[src/rtl/subneg_loader.sv]
// subneg_loader
//   Boot-time image loader for the SUBNEG core. Receives a framed image
//   (length header, data words, checksum word) over a valid/ready stream,
//   writes the data words into core memory and releases the core from
//   reset only after the modular checksum of the image verifies.
//
// Ports:
//   clk, rst             clock, synchronous active-high reset
//   start                load request (honoured in IDLE, RUN, ERR)
//   in_data/in_valid     stream word and its valid
//   in_ready             loader accepts in_data this cycle
//   mem_we/addr/wdata    registered memory write port (1-cycle latency)
//   core_rst             core reset, high unless a verified image is running
//   busy/done/error      frame in progress / image running / last frame bad
module subneg_loader #(
    parameter int WIDTH = 8,
    parameter int DEPTH = 256
) (
    input  logic             clk,
    input  logic             rst,
    input  logic             start,
    input  logic [WIDTH-1:0] in_data,
    input  logic             in_valid,
    output logic             in_ready,
    output logic             mem_we,
    output logic [WIDTH-1:0] mem_addr,
    output logic [WIDTH-1:0] mem_wdata,
    output logic             core_rst,
    output logic             busy,
    output logic             done,
    output logic             error
);

    typedef enum logic [2:0] {
        IDLE, LEN, DATA, CSUM, RUN, ERR
    } state_t;

    state_t           state, state_next;
    logic [WIDTH-1:0] len, count, sum;
    logic             xfer;
    logic [WIDTH-1:0] csum_chk;

    // Status outputs are pure decodes of the state register.
    assign in_ready = (state == LEN) || (state == DATA) || (state == CSUM);
    assign busy     = in_ready;
    assign done     = (state == RUN);
    assign error    = (state == ERR);
    assign core_rst = (state != RUN);

    assign xfer     = in_valid && in_ready;
    assign csum_chk = sum + in_data;

    always_comb begin
        state_next = state;
        case (state)
            IDLE: if (start) state_next = LEN;
            LEN: if (xfer) begin
                // Header is widened so a DEPTH beyond 2^WIDTH still compares correctly.
                if (32'(in_data) > DEPTH) state_next = ERR;
                else if (in_data == '0)   state_next = CSUM;
                else                      state_next = DATA;
            end
            DATA: if (xfer && (count == len - 1'b1)) state_next = CSUM;
            CSUM: if (xfer) state_next = (csum_chk == '0) ? RUN : ERR;
            RUN:  if (start) state_next = LEN;
            ERR:  if (start) state_next = LEN;
            default: state_next = IDLE;
        endcase
    end

    always_ff @(posedge clk) begin
        if (rst) begin
            state     <= IDLE;
            len       <= '0;
            count     <= '0;
            sum       <= '0;
            mem_we    <= 1'b0;
            mem_addr  <= '0;
            mem_wdata <= '0;
        end else begin
            state  <= state_next;
            // Write strobe is high only the cycle after a DATA transfer.
            mem_we <= (state == DATA) && xfer;
            if (state == LEN && xfer) begin
                len   <= in_data;
                count <= '0;
                sum   <= '0;
            end
            if (state == DATA && xfer) begin
                mem_addr  <= count;
                mem_wdata <= in_data;
                sum       <= sum + in_data;
                count     <= count + 1'b1;
            end
        end
    end

endmodule

[config.mk]
export PLATFORM = ihp-sg13g2
export DESIGN_NAME = subneg_loader
export DESIGN_NICKNAME = d
export VERILOG_FILES = /design/src/rtl/subneg_loader.sv
export SDC_FILE = /design/constraint.sdc
export NUM_CORES = 1
export LEC_CHECK = 0
export BUFFER_PORTS_ARGS = -buffer_cell sg13g2_buf_2
export CAP_MARGIN = 0
export CORE_ASPECT_RATIO = 1.1
export CORE_UTILIZATION = 45
export CTS_CLUSTER_DIAMETER = 40
export DETAILED_ROUTE_END_ITERATION = 6
export GPL_TIMING_DRIVEN = 0
export PLACE_DENSITY = 0.68
export SYNTH_ARGS = -nofsm -noshare
export SYNTH_HDL_FRONTEND = slang
export SYNTH_SLANG_ARGS = --single-unit
[constraint.sdc]
create_clock -name clk -period 2.75 [get_ports clk]
set_input_delay 0.55 -clock clk [delete_from_list [all_inputs] [get_ports clk]]
set_output_delay 0.55 -clock clk [all_outputs]
set_load 0.02 [all_outputs]
Yosys cells after proc, flatten, opt, wreduce, memory -nomap -nowiden
Cells that the tools add are included.
- add/sub/neg operators: 3
- $mul: 0
- divide/modulo/power cells: 0
- magnitude comparators: 0
- eq/ne operators: 11
- shift-type cells: 0
- muxes and demuxes: 10
- bitwise gates (word level): 0
- reductions and logical operators: 12
- operators with widths (kind ; count):
    8-bit two-way mux ; 3
    8-bit zero test ; 2
    3-bit two-way mux ; 4
    3-bit case mux with 4 select lines ; 1
    8-bit by 1-bit adder with 8-bit output (second input constant) ; 1
    8-bit adder ; 1
    8-bit == test ; 1
    8-bit by 1-bit subtractor with 8-bit output (second input constant) ; 1
    3-bit by 2-bit == test with 1-bit output (second input constant) ; 2
    3-bit == test (second input constant) ; 2
    1-bit logical AND ; 4
    2-bit by 1-bit inequality test with 1-bit output (second input constant) ; 2
    2-bit inequality test (second input constant) ; 2
    4-bit AND reduction ; 1
    3-bit by 1-bit == test with 1-bit output (second input constant) ; 1
    3-bit zero test ; 1
    3-bit inequality test (second input constant) ; 1
    3-bit OR reduction ; 1
    1-bit logical OR ; 2
    1-bit two-way mux ; 2
    2-bit nonzero test ; 1
- register bits: 44
- latch bits: 0
- memory bits (writable): 0
- bits in read-only memories: 0
- input port bits: 12
- output and inout bits: 22
- word-level logic and storage cells: 43
- memories kept: 0

Logic depth before layout (Yosys ltp)
Gate-level depths: netlist of the first run.
- depth after elaboration: 7
- gate-level depth with buffers: 9
- depth with buffers taken out: 7

Worst setup path after synthesis of the first run
OpenSTA, ideal clock, no wires.
- path type: input -> register
- from: input port in_data[1]
- to: register state[0]
- library setup time: 138 ps
- data arrival time: 1497 ps
- required time: 2612 ps
- setup slack: 1115 ps
- cell stages on the path: 8
- buffers on the path: 1
- path through: buf_16 or2_2 a221oi_1 a21o_2 a21oi_1 a221oi_1 o21ai_1 a221oi_1
- longest elaborated chain between the ends: 5
- elaborated cells on any way between the ends: 8
- classes of those cells: add/sub (1); mux (5); reduce/logical (2)
- ends and longest elaborated chain (what ; line ; text):
    from (decl) ; 22 ; input logic [WIDTH-1:0] in_data,
    8-bit adder ; 51 ; assign csum_chk = sum + in_data;
    8-bit zero test ; 64 ; CSUM: if (xfer) state_next = (csum_chk == '0) ? RUN : ERR;
    1-bit two-way mux ; 64 ;
    3-bit two-way mux ; 64 ;
    3-bit case mux with 4 select lines * ; 55 ; case (state)
    to (signal assigned) ; 81 ; state <= state_next;
    to (decl) ; 38 ; state_t state, state_next;
Every way passes the cells marked *; elsewhere a longest branch is shown, timed or not. The select of a mux whose other input is x is not followed.
A chain may end at the register's enable or synchronous reset.

Worst setup path in the final report of the first run
Same ends and word-level chain as after synthesis.

==> impl_metrics.xml, run 1 <==
<?xml version="1.0" encoding="UTF-8"?>
<metrics>
  <group name="place">
    <metric name="port_bufs" unit="">32</metric>
    <metric name="hpwlAfterDp" unit="um">8887</metric>
    <metric name="gp_congestion" unit="">0.4530</metric>
    <metric name="dp_worst_setup_slack" unit="ns">0.6538</metric>
  </group>
  <group name="cts">
    <metric name="ctsRootBufferMaster" unit="">buf_4</metric>
    <metric name="cts_max_path_buffers" unit="">2</metric>
    <metric name="cts.repair.resized" unit="">0</metric>
    <metric name="htreeDepth" unit="">3</metric>
    <metric name="postCtsSetupRepairBufs" unit="">0</metric>
    <metric name="path_clk_slew" unit="ns">0.05</metric>
    <metric name="holdBufCountCts" unit="">0</metric>
    <metric name="cts-buffers-inserted" unit="">9</metric>
    <metric name="cts_tree" unit="">done</metric>
    <metric name="clkLatencyLatePin" unit="ns">0.23</metric>
    <metric name="clkSinkCount" unit="">44</metric>
  </group>
  <group name="floorplanning">
    <metric name="fp.dieArea" unit="um^2">20680</metric>
    <metric name="floorplan_core_area" unit="um^2">11310</metric>
    <metric name="io_pins" unit="">34</metric>
    <metric name="floorplan.rows" unit="">29</metric>
    <metric name="floorplan.die.height" unit="um">149.1</metric>
    <metric name="initial_core_util" unit="">0.4707</metric>
    <metric name="tap_cells" unit="">0</metric>
    <metric name="die_width" unit="um">138.7</metric>
  </group>
  <group name="logic_synthesis">
    <metric name="leading_cell_types_by_total_area_after_synthesis" unit="">dfrbpq_1 (40%), nand2_1 (9.1%), a21oi_1 (6.5%), nor2_1 (4.8%), o21ai_1 (3.7%)</metric>
    <metric name="postSynthCellCount" unit="">373</metric>
    <metric name="register_bit_count_reported_by_yosys" unit="">44</metric>
    <metric name="synth.lib_cells_used.distinct" unit="">38</metric>
    <metric name="synth_top_area_frac" unit="">0.4048</metric>
    <metric name="netlist_area" unit="um^2">5325</metric>
    <metric name="synth_sequential_area_ratio" unit="">0.4048</metric>
    <metric name="total_of_warnings_raised_by_yosys" unit="">1</metric>
    <metric name="yosys.area.top_type" unit="">dfrbpq_1</metric>
    <metric name="post_synth.cell_area_avg" unit="um^2">14.28</metric>
  </group>
  <group name="worst_setup_path">
    <metric name="highest_fanout_seen_on_the_critical_path" unit="">8</metric>
    <metric name="criticalPathCategory" unit="">in2reg</metric>
    <metric name="cp-start-kind" unit="">input port</metric>
    <metric name="data_required_time_at_the_worst_endpoint" unit="ns">2.83</metric>
    <metric name="cp-end-kind" unit="">register</metric>
    <metric name="worst-endpoint-arrival" unit="ns">1.93</metric>
  </group>
  <group name="timing">
    <metric name="period_minus_slack" unit="ns">1.855</metric>
    <metric name="skew" unit="ns">0.009230</metric>
    <metric name="slew_viol_final" unit="">0</metric>
    <metric name="hold-worst-slack" unit="ns">0.2980</metric>
    <metric name="achievable-frequency" unit="MHz">539.2</metric>
    <metric name="timing.slew.headroom" unit="">0.8510</metric>
    <metric name="rsz0062_at_grt" unit="">false</metric>
    <metric name="max_slew.worst_pin.slew" unit="ns">0.3737</metric>
    <metric name="period_share" unit="">0.6745</metric>
    <metric name="number_of_max_fanout_violations_in_the_final_report" unit="">0</metric>
    <metric name="final_total_negative_setup_slack" unit="ns">0</metric>
    <metric name="final_setup_violation_count" unit="">0</metric>
    <metric name="postLayoutSetupSlackWorst" unit="ns">0.8952</metric>
    <metric name="fin_hold_viols" unit="">0</metric>
  </group>
  <group name="finish">
    <metric name="diodes" unit="">0</metric>
    <metric name="final_net_count" unit="">492</metric>
    <metric name="mostFrequentLayoutCell" unit="">nand2_1</metric>
    <metric name="syn2layout_area_growth" unit="%">17.04</metric>
    <metric name="drive_above_1_share" unit="">0.1328</metric>
    <metric name="final_cell_mix" unit="">nand2_1 (67), dfrbpq_1 (44), tiehi (44)</metric>
  </group>
  <group name="route">
    <metric name="vias" unit="">2855</metric>
    <metric name="initialDrtViolationCount" unit="">211</metric>
    <metric name="routed_wire_length_per_instance" unit="um">22.90</metric>
    <metric name="drcViolationCount" unit="">0</metric>
    <metric name="detail_route.wirelength" unit="um">11040</metric>
    <metric name="postRouteAntennaNets" unit="">0</metric>
    <metric name="drt_pre_antenna_iters" unit="">4</metric>
    <metric name="post_drt_via_cell_ratio" unit="">5.923</metric>
  </group>
  <group name="power">
    <metric name="ir_drop" unit="uV">1956</metric>
    <metric name="totalPowerFinal" unit="mW">1.334</metric>
    <metric name="power_per_cell_area" unit="nW/um^2">214.0</metric>
    <metric name="leakage" unit="nW">337.5</metric>
  </group>
  <group name="hold_path">
    <metric name="hold_path.class" unit="">reg2reg</metric>
  </group>
  <group name="grt">
    <metric name="antenna_violations_before_repair" unit="">0</metric>
    <metric name="global_route.overflow_total" unit="">0</metric>
    <metric name="grt_pass1_wl" unit="um">17700</metric>
    <metric name="grt_pass1_vias" unit="">2767</metric>
    <metric name="grt_max_degree" unit="">9</metric>
    <metric name="grt_use_total" unit="">0.07661</metric>
  </group>
  <group name="outcome">
    <metric name="outcome" unit="">finished clean</metric>
  </group>
  <group name="run">
    <metric name="drv.max_cap_violation_count" unit="">0</metric>
  </group>
</metrics>
==> where the power goes <==
part / switching, mW / internal [mW]
Sequential: 0.00900 / 0.886
Clock: 0.148 / 0.125
Combinational: 0.104 / 0.0625
==> worst max-delay path: stages <==
cell and delay [ns]:
buf_16 0.06, buf_1 0.16, a22oi_1 0.23, o21ai_1 0.19, a221oi_1 0.24, nor4_2 0.10
a221oi_1 0.16, o21ai_1 0.07, a221oi_1 0.17
==> path summary, 6_finish.rpt <==
path	depth (start not counted)	start	slack [ns]	end
max	9	in_data[1]	0.90	state[0]
min	2	mem_wdata[7]	0.30	mem_wdata[7]
max reg2reg	11	state[2]	1.04	mem_wdata[3]
min reg2reg	2	mem_wdata[7]	0.30	mem_wdata[7]
==> cell families (layout without fill, tap and decap cells) <==
group / after synthesis / count (layout) / share of synthesized area
buffers and inverters: 38 / 104 / 0.07257
other: 1 / 44 / 0.001363
AO/OA/AOI/OAI: 79 / 79 / 0.1495
flip-flops: 44 / 44 / 0.4048
AND/OR/NAND/NOR: 190 / 190 / 0.3145
XOR/XNOR: 21 / 21 / 0.05724
==> sequential cells by signal, summed over array words and instances, names as in the netlist <==
signal	cells
count	8
len	8
mem_addr	8
mem_wdata	8
sum	8
state	3
mem_we	1
==> synthesized netlist by cell type (all sizes together) <==
cell type / number
a21o: 4
or4: 3
nor2: 36
or2: 9
o21ai: 22
a221oi: 10
and4: 1
or3: 3
inv: 15
a21oi: 38
a22oi: 5
dfrbpq: 44
tiehi: 1
nand3b: 5
buf: 23
nand4: 7
nor4: 5
nand3: 16
xor2: 9
nand2: 67
nor2b: 4
and3: 4
nor3: 15
nand2b: 7
and2: 8
xnor2: 12
==> per-layer routing <==
metal | routed length, um | part of all wire | GRT usage | vias up
Metal4 | 395 | 0.036 | 0 | 0
Metal1 | - | - | - | 1486
Metal2 | 6066 | 0.55 | 0.2099 | 1289
Metal5 | 0 | 0 | 0 | -
Metal3 | 4576 | 0.41 | 0.1104 | 80
==> layout make-up <==
type	count	area, um^2
sequential	44	2156
fill	657	5080
timing repair buffer	53	442.7
inverter	15	83.46
clock inverter	4	21.77
buffer	23	303.0
multi-input combinational	290	2776
tie	44	319.3
clock buffer	9	130.6
==> stage by stage <==
| step | instance area (um^2) | cells | utilization |
|---|---|---|---|
| 2_1_floorplan | 5637 | 416 | - |
| 3_3_place_gp | 5928 | 448 | 0.5240 |
| 3_5_place_dp | 6080 | 469 | 0.5375 |
| 4_1_cts | 6232 | 482 | 0.5509 |
| 5_1_grt | 6232 | 482 | 0.5509 |
| 6_report | 6232 | 482 | 0.5509 |
(Power assumes the default switching activity.)
==> run 2, diff against run 1 <==
--- a/config.mk
+++ b/config.mk
@@ -12,7 +12,7 @@
 export CTS_CLUSTER_DIAMETER = 40
 export DETAILED_ROUTE_END_ITERATION = 6
 export GPL_TIMING_DRIVEN = 0
-export PLACE_DENSITY = 0.68
+export PLACE_DENSITY = 0.71
 export SYNTH_ARGS = -nofsm -noshare
 export SYNTH_HDL_FRONTEND = slang
 export SYNTH_SLANG_ARGS = --single-unit
==> constraint.sdc (replaced) <==
create_clock -name clk -period 1.56 [get_ports clk]
set_input_delay 0.312 -clock clk [delete_from_list [all_inputs] [get_ports clk]]
set_output_delay 0.312 -clock clk [all_outputs]
set_load 0.02 [all_outputs]
==> impl_metrics.xml, run 2 (same netlist as run 1, synthesis figures left out) <==
<?xml version="1.0" encoding="UTF-8"?>
<metrics>
  <group name="outcome">
    <metric name="outcome" unit="">finished clean</metric>
  </group>
  <group name="finish">
    <metric name="syn2layout_area_growth" unit="%">19.28</metric>
    <metric name="fill_cells" unit="">667</metric>
    <metric name="mostFrequentLayoutCell" unit="">nand2_1</metric>
    <metric name="stdcell_area" unit="um^2">6352</metric>
    <metric name="multi_input_logic_area" unit="um^2">2783</metric>
    <metric name="diodes" unit="">0</metric>
    <metric name="number_of_cells_in_the_finished_layout_apart_from_fillers" unit="">491</metric>
    <metric name="final_cell_mix" unit="">nand2_1 (66), tiehi (44), buf_2 (43), dfrbpq_1 (43), a21oi_1 (38)</metric>
    <metric name="sequential_cell_area" unit="um^2">2157</metric>
    <metric name="drive_above_1_share" unit="">0.1629</metric>
    <metric name="final_net_count" unit="">501</metric>
  </group>
  <group name="cts">
    <metric name="htreeDepth" unit="">3</metric>
    <metric name="clkLatencyLatePin" unit="ns">0.24</metric>
    <metric name="cts_tree" unit="">done</metric>
    <metric name="cts-buffers-inserted" unit="">9</metric>
    <metric name="ctsRootBufferMaster" unit="">buf_4</metric>
    <metric name="path_clk_slew" unit="ns">0.05</metric>
    <metric name="cts_max_path_buffers" unit="">2</metric>
    <metric name="holdBufCountCts" unit="">0</metric>
    <metric name="clkSinkCount" unit="">44</metric>
  </group>
  <group name="worst_setup_path">
    <metric name="reg2reg_depth" unit="">9</metric>
    <metric name="cp-end-kind" unit="">register</metric>
    <metric name="worst-endpoint-arrival" unit="ns">1.55</metric>
    <metric name="crit-reg2reg-launch" unit="">sum[2]</metric>
    <metric name="highest_fanout_seen_on_the_critical_path" unit="">8</metric>
    <metric name="data_required_time_at_the_worst_endpoint" unit="ns">1.64</metric>
    <metric name="criticalPathCategory" unit="">in2reg</metric>
    <metric name="cp-startpoint" unit="">in_data[1]</metric>
    <metric name="cp_num_buf_inv" unit="">2</metric>
    <metric name="reg2reg_to" unit="">state[0]</metric>
    <metric name="cp_top_family" unit="">compound AO/OA/AOI/OAI gates</metric>
    <metric name="cp-start-kind" unit="">input port</metric>
    <metric name="critPathMostFrequentCell" unit="">a221oi_1</metric>
    <metric name="critical-path-max-stage-delay" unit="ns">0.24</metric>
    <metric name="r2r_setup_slack" unit="ns">0.10</metric>
    <metric name="path_depth" unit="">9</metric>
    <metric name="crit_path_end" unit="">state[0]</metric>
    <metric name="path_cells" unit="">buf_16 -&gt; buf_2 -&gt; nor2_2 -&gt; o21ai_1 -&gt; a221oi_1 -&gt; nor4_2 -&gt; a221oi_1 -&gt; o21ai_1 -&gt; a221oi_1</metric>
    <metric name="crit_path_top_delay_cell" unit="">a221oi_1</metric>
  </group>
  <group name="floorplanning">
    <metric name="floorplan_core_area" unit="um^2">11310</metric>
    <metric name="io_pins" unit="">34</metric>
    <metric name="fp.dieArea" unit="um^2">20680</metric>
    <metric name="die_width" unit="um">138.7</metric>
    <metric name="floorplan.die.height" unit="um">149.1</metric>
    <metric name="initial_core_util" unit="">0.4707</metric>
    <metric name="tap_cells" unit="">0</metric>
    <metric name="floorplan.rows" unit="">29</metric>
  </group>
  <group name="grt">
    <metric name="global_route.overflow_total" unit="">0</metric>
    <metric name="grt_use_total" unit="">0.07460</metric>
    <metric name="grt_pass1_vias" unit="">2805</metric>
    <metric name="antenna_violations_before_repair" unit="">0</metric>
    <metric name="grt_max_degree" unit="">9</metric>
    <metric name="grt_pass1_wl" unit="um">17340</metric>
  </group>
  <group name="timing">
    <metric name="period_minus_slack" unit="ns">1.472</metric>
    <metric name="period_share" unit="">0.9434</metric>
    <metric name="final_setup_violation_count" unit="">0</metric>
    <metric name="timing.slew.headroom" unit="">0.8393</metric>
    <metric name="rsz0062_at_grt" unit="">false</metric>
    <metric name="max_slew.worst_pin.slew" unit="ns">0.4029</metric>
    <metric name="number_of_max_fanout_violations_in_the_final_report" unit="">0</metric>
    <metric name="slew_viol_final" unit="">0</metric>
    <metric name="fin_hold_viols" unit="">0</metric>
    <metric name="skew" unit="ns">0.007092</metric>
    <metric name="achievable-frequency" unit="MHz">679.5</metric>
  </group>
  <group name="power">
    <metric name="seqPwrFrac" unit="">0.667</metric>
    <metric name="switching_share" unit="">0.1968</metric>
    <metric name="power_per_cell_area" unit="nW/um^2">372.2</metric>
    <metric name="power_frac_comb" unit="">0.128</metric>
    <metric name="ir_drop" unit="uV">3075</metric>
    <metric name="power_frac_clock" unit="">0.205</metric>
    <metric name="power.internal" unit="mW">1.899</metric>
    <metric name="power_switching" unit="mW">0.4654</metric>
    <metric name="leakage" unit="nW">330.4</metric>
  </group>
  <group name="route">
    <metric name="routed_wire_length_per_instance" unit="um">22.49</metric>
    <metric name="vias" unit="">2830</metric>
    <metric name="post_drt_via_cell_ratio" unit="">5.764</metric>
    <metric name="postRouteAntennaNets" unit="">0</metric>
    <metric name="routed-wl-metal3" unit="um">4540</metric>
    <metric name="wl_metal4" unit="um">568</metric>
    <metric name="initialDrtViolationCount" unit="">242</metric>
    <metric name="drcViolationCount" unit="">0</metric>
    <metric name="detail_route.wirelength" unit="um">11040</metric>
    <metric name="drt_pre_antenna_iters" unit="">4</metric>
    <metric name="routedLengthmetal2" unit="um">5935</metric>
  </group>
  <group name="place">
    <metric name="placement.cell_area" unit="um^2">6080</metric>
    <metric name="gp_congestion" unit="">0.4529</metric>
    <metric name="port_bufs" unit="">32</metric>
    <metric name="dp_cells" unit="">469</metric>
    <metric name="hpwlAfterDp" unit="um">8718</metric>
  </group>
  <group name="run">
    <metric name="drv.max_cap_violation_count" unit="">0</metric>
  </group>
  <group name="hold_path">
    <metric name="hold_path.class" unit="">in2reg</metric>
    <metric name="holdCritStartpoint" unit="">rst</metric>
    <metric name="hold_path_depth" unit="">2</metric>
  </group>
</metrics>
-- run 2: cell count changes in the layout (fill, tap and decap cells not counted) --
cell / previous run / this run
buf_2: 34 / 43
dfrbpq_1: 44 / 43
nand2_2: 0 / 1
buf_4: 13 / 17
dfrbpq_2: 0 / 1
nand2_1: 67 / 66
nor2_2: 1 / 2
buf_1: 33 / 29
nor2_1: 35 / 34
-- run 2: power by group through the flow --
stage	combinational [mW]	sequential (mW)	clock (mW)
6_report	0.302	1.58	0.486
3_3_place_gp	0.271	1.60	0
5_1_grt	0.336	1.58	0.545
2_1_floorplan	0.195	1.60	0
4_1_cts	0.295	1.58	0.505
3_5_place_dp	0.291	1.60	0
-- run 2: worst min-delay path by stage --
stage                       end  slack (ns)
finish                   mem_we        0.24
global route             mem_we        0.23
CTS                      mem_we        0.23
detailed placement  mem_addr[3]        0.29
global placement    mem_addr[5]        0.29
floorplan                len[5]        0.28
-- run 2: per-stage QoR --
stage	setup slack [ns]	power [mW]	utilization	setup TNS [ns]	hold slack [ns]
3_5_place_dp	-0.2904	1.888	0.5375	-1.907	0.2876
2_1_floorplan	0.1627	1.792	-	0	0.2777
5_1_grt	0.0003660	2.457	0.5615	0	0.2345
4_1_cts	0.005291	2.375	0.5553	0	0.2331
6_report	0.08837	2.364	0.5615	0	0.2382
3_3_place_gp	-0.09656	1.868	0.5240	-0.1792	0.2851
-- run 2: what timing repair did --
action / 4_1_cts / 5_1_grt
setup endpoints to repair: 11 / 17
resized for setup: 5 / 14
pin swaps: 4 / 7
setup buffers: 5 / 4
-- run 2: layer usage --
layer   track usage  vias to the layer above  part of all wire
Metal3       0.1086                       76              0.41
Metal2       0.2030                     1252              0.54
Metal5            0                        -                 0
Metal1            -                     1502                 -
Metal4            0                        0             0.051
-- run 2: area by class of cell --
cell class	count	area share
repair buffers	62	0.08683
tie cells	44	0.05027
plain buffers	23	0.04799
inverters	15	0.01314
multi-input cells	290	0.4382
clock inverters	4	0.003428
flip-flops and latches	44	0.3396
clock buffers	9	0.02057
==> run 3, diff against run 2 <==
--- a/config.mk
+++ b/config.mk
@@ -5,7 +5,7 @@
 export SDC_FILE = /design/constraint.sdc
 export NUM_CORES = 1
 export LEC_CHECK = 0
-export BUFFER_PORTS_ARGS = -buffer_cell sg13g2_buf_2
+export BUFFER_PORTS_ARGS = -buffer_cell sg13g2_buf_1
 export CAP_MARGIN = 0
 export CORE_ASPECT_RATIO = 1.1
 export CORE_UTILIZATION = 45
==> impl_metrics.xml, run 3 (same netlist as run 1, synthesis figures left out) <==
<?xml version="1.0" encoding="UTF-8"?>
<metrics>
  <group name="outcome">
    <metric name="outcome" unit="">finished clean</metric>
  </group>
  <group name="route">
    <metric name="drcViolationCount" unit="">0</metric>
    <metric name="drt_pre_antenna_iters" unit="">4</metric>
    <metric name="detail_route.wirelength" unit="um">11350</metric>
    <metric name="vias" unit="">2899</metric>
    <metric name="post_drt_via_cell_ratio" unit="">5.868</metric>
    <metric name="postRouteAntennaNets" unit="">0</metric>
    <metric name="initialDrtViolationCount" unit="">255</metric>
    <metric name="routed_wire_length_per_instance" unit="um">22.98</metric>
  </group>
  <group name="grt">
    <metric name="grt_pass1_vias" unit="">2829</metric>
    <metric name="antenna_violations_before_repair" unit="">0</metric>
    <metric name="grt_pass1_wl" unit="um">17920</metric>
    <metric name="grt_max_degree" unit="">9</metric>
    <metric name="grt_use_total" unit="">0.07744</metric>
    <metric name="global_route.overflow_total" unit="">0</metric>
  </group>
  <group name="cts">
    <metric name="path_clk_slew" unit="ns">0.05</metric>
    <metric name="cts_max_path_buffers" unit="">2</metric>
    <metric name="clkLatencyLatePin" unit="ns">0.23</metric>
    <metric name="cts_tree" unit="">done</metric>
    <metric name="htreeDepth" unit="">3</metric>
    <metric name="ctsRootBufferMaster" unit="">buf_4</metric>
    <metric name="cts-buffers-inserted" unit="">9</metric>
    <metric name="clkSinkCount" unit="">44</metric>
  </group>
  <group name="hold_path">
    <metric name="hold_path.class" unit="">reg2reg</metric>
    <metric name="hold_path_end" unit="">mem_addr[4]</metric>
    <metric name="hold_path_depth" unit="">2</metric>
    <metric name="holdCritStartpoint" unit="">mem_addr[4]</metric>
  </group>
  <group name="power">
    <metric name="ir_drop" unit="uV">13090</metric>
    <metric name="leakage" unit="nW">329.9</metric>
    <metric name="power_per_cell_area" unit="nW/um^2">373.1</metric>
    <metric name="totalPowerFinal" unit="mW">2.373</metric>
  </group>
  <group name="worst_setup_path">
    <metric name="reg2reg_depth" unit="">9</metric>
    <metric name="criticalPathCategory" unit="">reg2reg</metric>
    <metric name="reg2reg_to" unit="">state[0]</metric>
    <metric name="crit-reg2reg-launch" unit="">sum[3]</metric>
    <metric name="r2r_setup_slack" unit="ns">0.07</metric>
    <metric name="cp-end-kind" unit="">register</metric>
    <metric name="worst-endpoint-arrival" unit="ns">1.56</metric>
    <metric name="cp-start-kind" unit="">register</metric>
    <metric name="cp-startpoint" unit="">sum[3]</metric>
    <metric name="data_required_time_at_the_worst_endpoint" unit="ns">1.63</metric>
    <metric name="highest_fanout_seen_on_the_critical_path" unit="">8</metric>
  </group>
  <group name="place">
    <metric name="port_bufs" unit="">32</metric>
    <metric name="gp_congestion" unit="">0.4529</metric>
    <metric name="hpwlAfterDp" unit="um">8826</metric>
    <metric name="dp_cells" unit="">469</metric>
  </group>
  <group name="timing">
    <metric name="period_share" unit="">0.9553</metric>
    <metric name="slew_viol_final" unit="">0</metric>
    <metric name="timing.slew.headroom" unit="">0.8794</metric>
    <metric name="skew" unit="ns">0.009101</metric>
    <metric name="period_minus_slack" unit="ns">1.490</metric>
    <metric name="max_slew.worst_pin.slew" unit="ns">0.3023</metric>
    <metric name="rsz0062_at_grt" unit="">true</metric>
    <metric name="number_of_max_fanout_violations_in_the_final_report" unit="">0</metric>
    <metric name="hold-worst-slack" unit="ns">0.2950</metric>
    <metric name="final_setup_violation_count" unit="">0</metric>
    <metric name="fin_hold_viols" unit="">0</metric>
    <metric name="achievable-frequency" unit="MHz">671.0</metric>
  </group>
  <group name="finish">
    <metric name="fill_cells" unit="">676</metric>
    <metric name="syn2layout_area_growth" unit="%">19.45</metric>
    <metric name="diodes" unit="">0</metric>
    <metric name="number_of_cells_in_the_finished_layout_apart_from_fillers" unit="">494</metric>
    <metric name="drive_above_1_share" unit="">0.1053</metric>
    <metric name="final_cell_mix" unit="">nand2_1 (66), buf_1 (66), tiehi (44)</metric>
    <metric name="final_net_count" unit="">504</metric>
  </group>
  <group name="run">
    <metric name="drv.max_cap_violation_count" unit="">0</metric>
  </group>
  <group name="floorplanning">
    <metric name="initial_core_util" unit="">0.4707</metric>
    <metric name="floorplan_core_area" unit="um^2">11310</metric>
    <metric name="fp.dieArea" unit="um^2">20680</metric>
    <metric name="die_width" unit="um">138.7</metric>
    <metric name="io_pins" unit="">34</metric>
    <metric name="floorplan.rows" unit="">29</metric>
    <metric name="floorplan.die.height" unit="um">149.1</metric>
    <metric name="tap_cells" unit="">0</metric>
  </group>
</metrics>
-- run 3: changes by cell type in the layout (fill, tap and decap cells not counted), sizes merged --
cell / delta
buf: +3
-- run 3: power breakdown --
group          switching (mW)  internal, mW  total [mW]
clock                   0.273         0.220       0.493
sequential             0.0162          1.56        1.58
combinational           0.188         0.115       0.303
total                   0.476          1.90        2.37
-- run 3: per-stage QoR --
step / TNS [ns] / setup WS [ns] / instance area [um^2] / util
2_1_floorplan: 0 / 0.1627 / 5637 / -
3_3_place_gp: -0.3775 / -0.1249 / 5870 / 0.5188
3_5_place_dp: -2.121 / -0.3222 / 6022 / 0.5323
4_1_cts: 0 / 0.004892 / 6234 / 0.5511
5_1_grt: -0.07384 / -0.03684 / 6361 / 0.5623
6_report: 0 / 0.06973 / 6361 / 0.5623
-- run 3: routing by layer --
metal	global-route usage	routed length [um]	vias to the layer above
Metal2	0.2187	6103	1266
Metal3	0.1069	4564	126
Metal1	-	-	1507
Metal4	0	683	0
Metal5	0	0	-
-- run 3: area by class of cell --
class / count / area (um^2) / area share
tie: 44 / 319.3 / 0.05020
inverter: 15 / 85.28 / 0.01341
timing repair buffer: 66 / 567.9 / 0.08928
multi-input combinational: 290 / 2794 / 0.4392
clock buffer: 9 / 130.6 / 0.02054
sequential: 44 / 2161 / 0.3397
buffer: 22 / 281.2 / 0.04421
clock inverter: 4 / 21.77 / 0.003423
-- run 3: critical path, stage by stage (launching register included) --
cell and delay [ns]:
dfrbpq_1 0.17, buf_2 0.08, buf_1 0.16, inv_2 0.09, nor2_1 0.08, a221oi_1 0.22, nor4_2 0.10, a221oi_1 0.16
o21ai_1 0.08, a221oi_1 0.18
-- run 3: worst max-delay path by stage --
stage / to / slack (ns) / depth (start not counted)
2_1_floorplan: state[0] / 0.16 / 8
3_3_place_gp: state[0] / -0.12 / 8
5_1_grt: sum[7] / -0.04 / 9
3_5_place_dp: state[0] / -0.32 / 9
6_report: state[0] / 0.07 / 9
4_1_cts: mem_wdata[4] / 0.005 / 10
-- run 3: repair_timing --
item | CTS | global route
hold buffers | 0 | 0
endpoints found under the setup margin | 11 | 20
cloned | 0 | 0
resized for setup | 7 | 22
pin swaps | 6 | 12
hold endpoints to repair | 0 | 0
setup buffers | 6 | 7
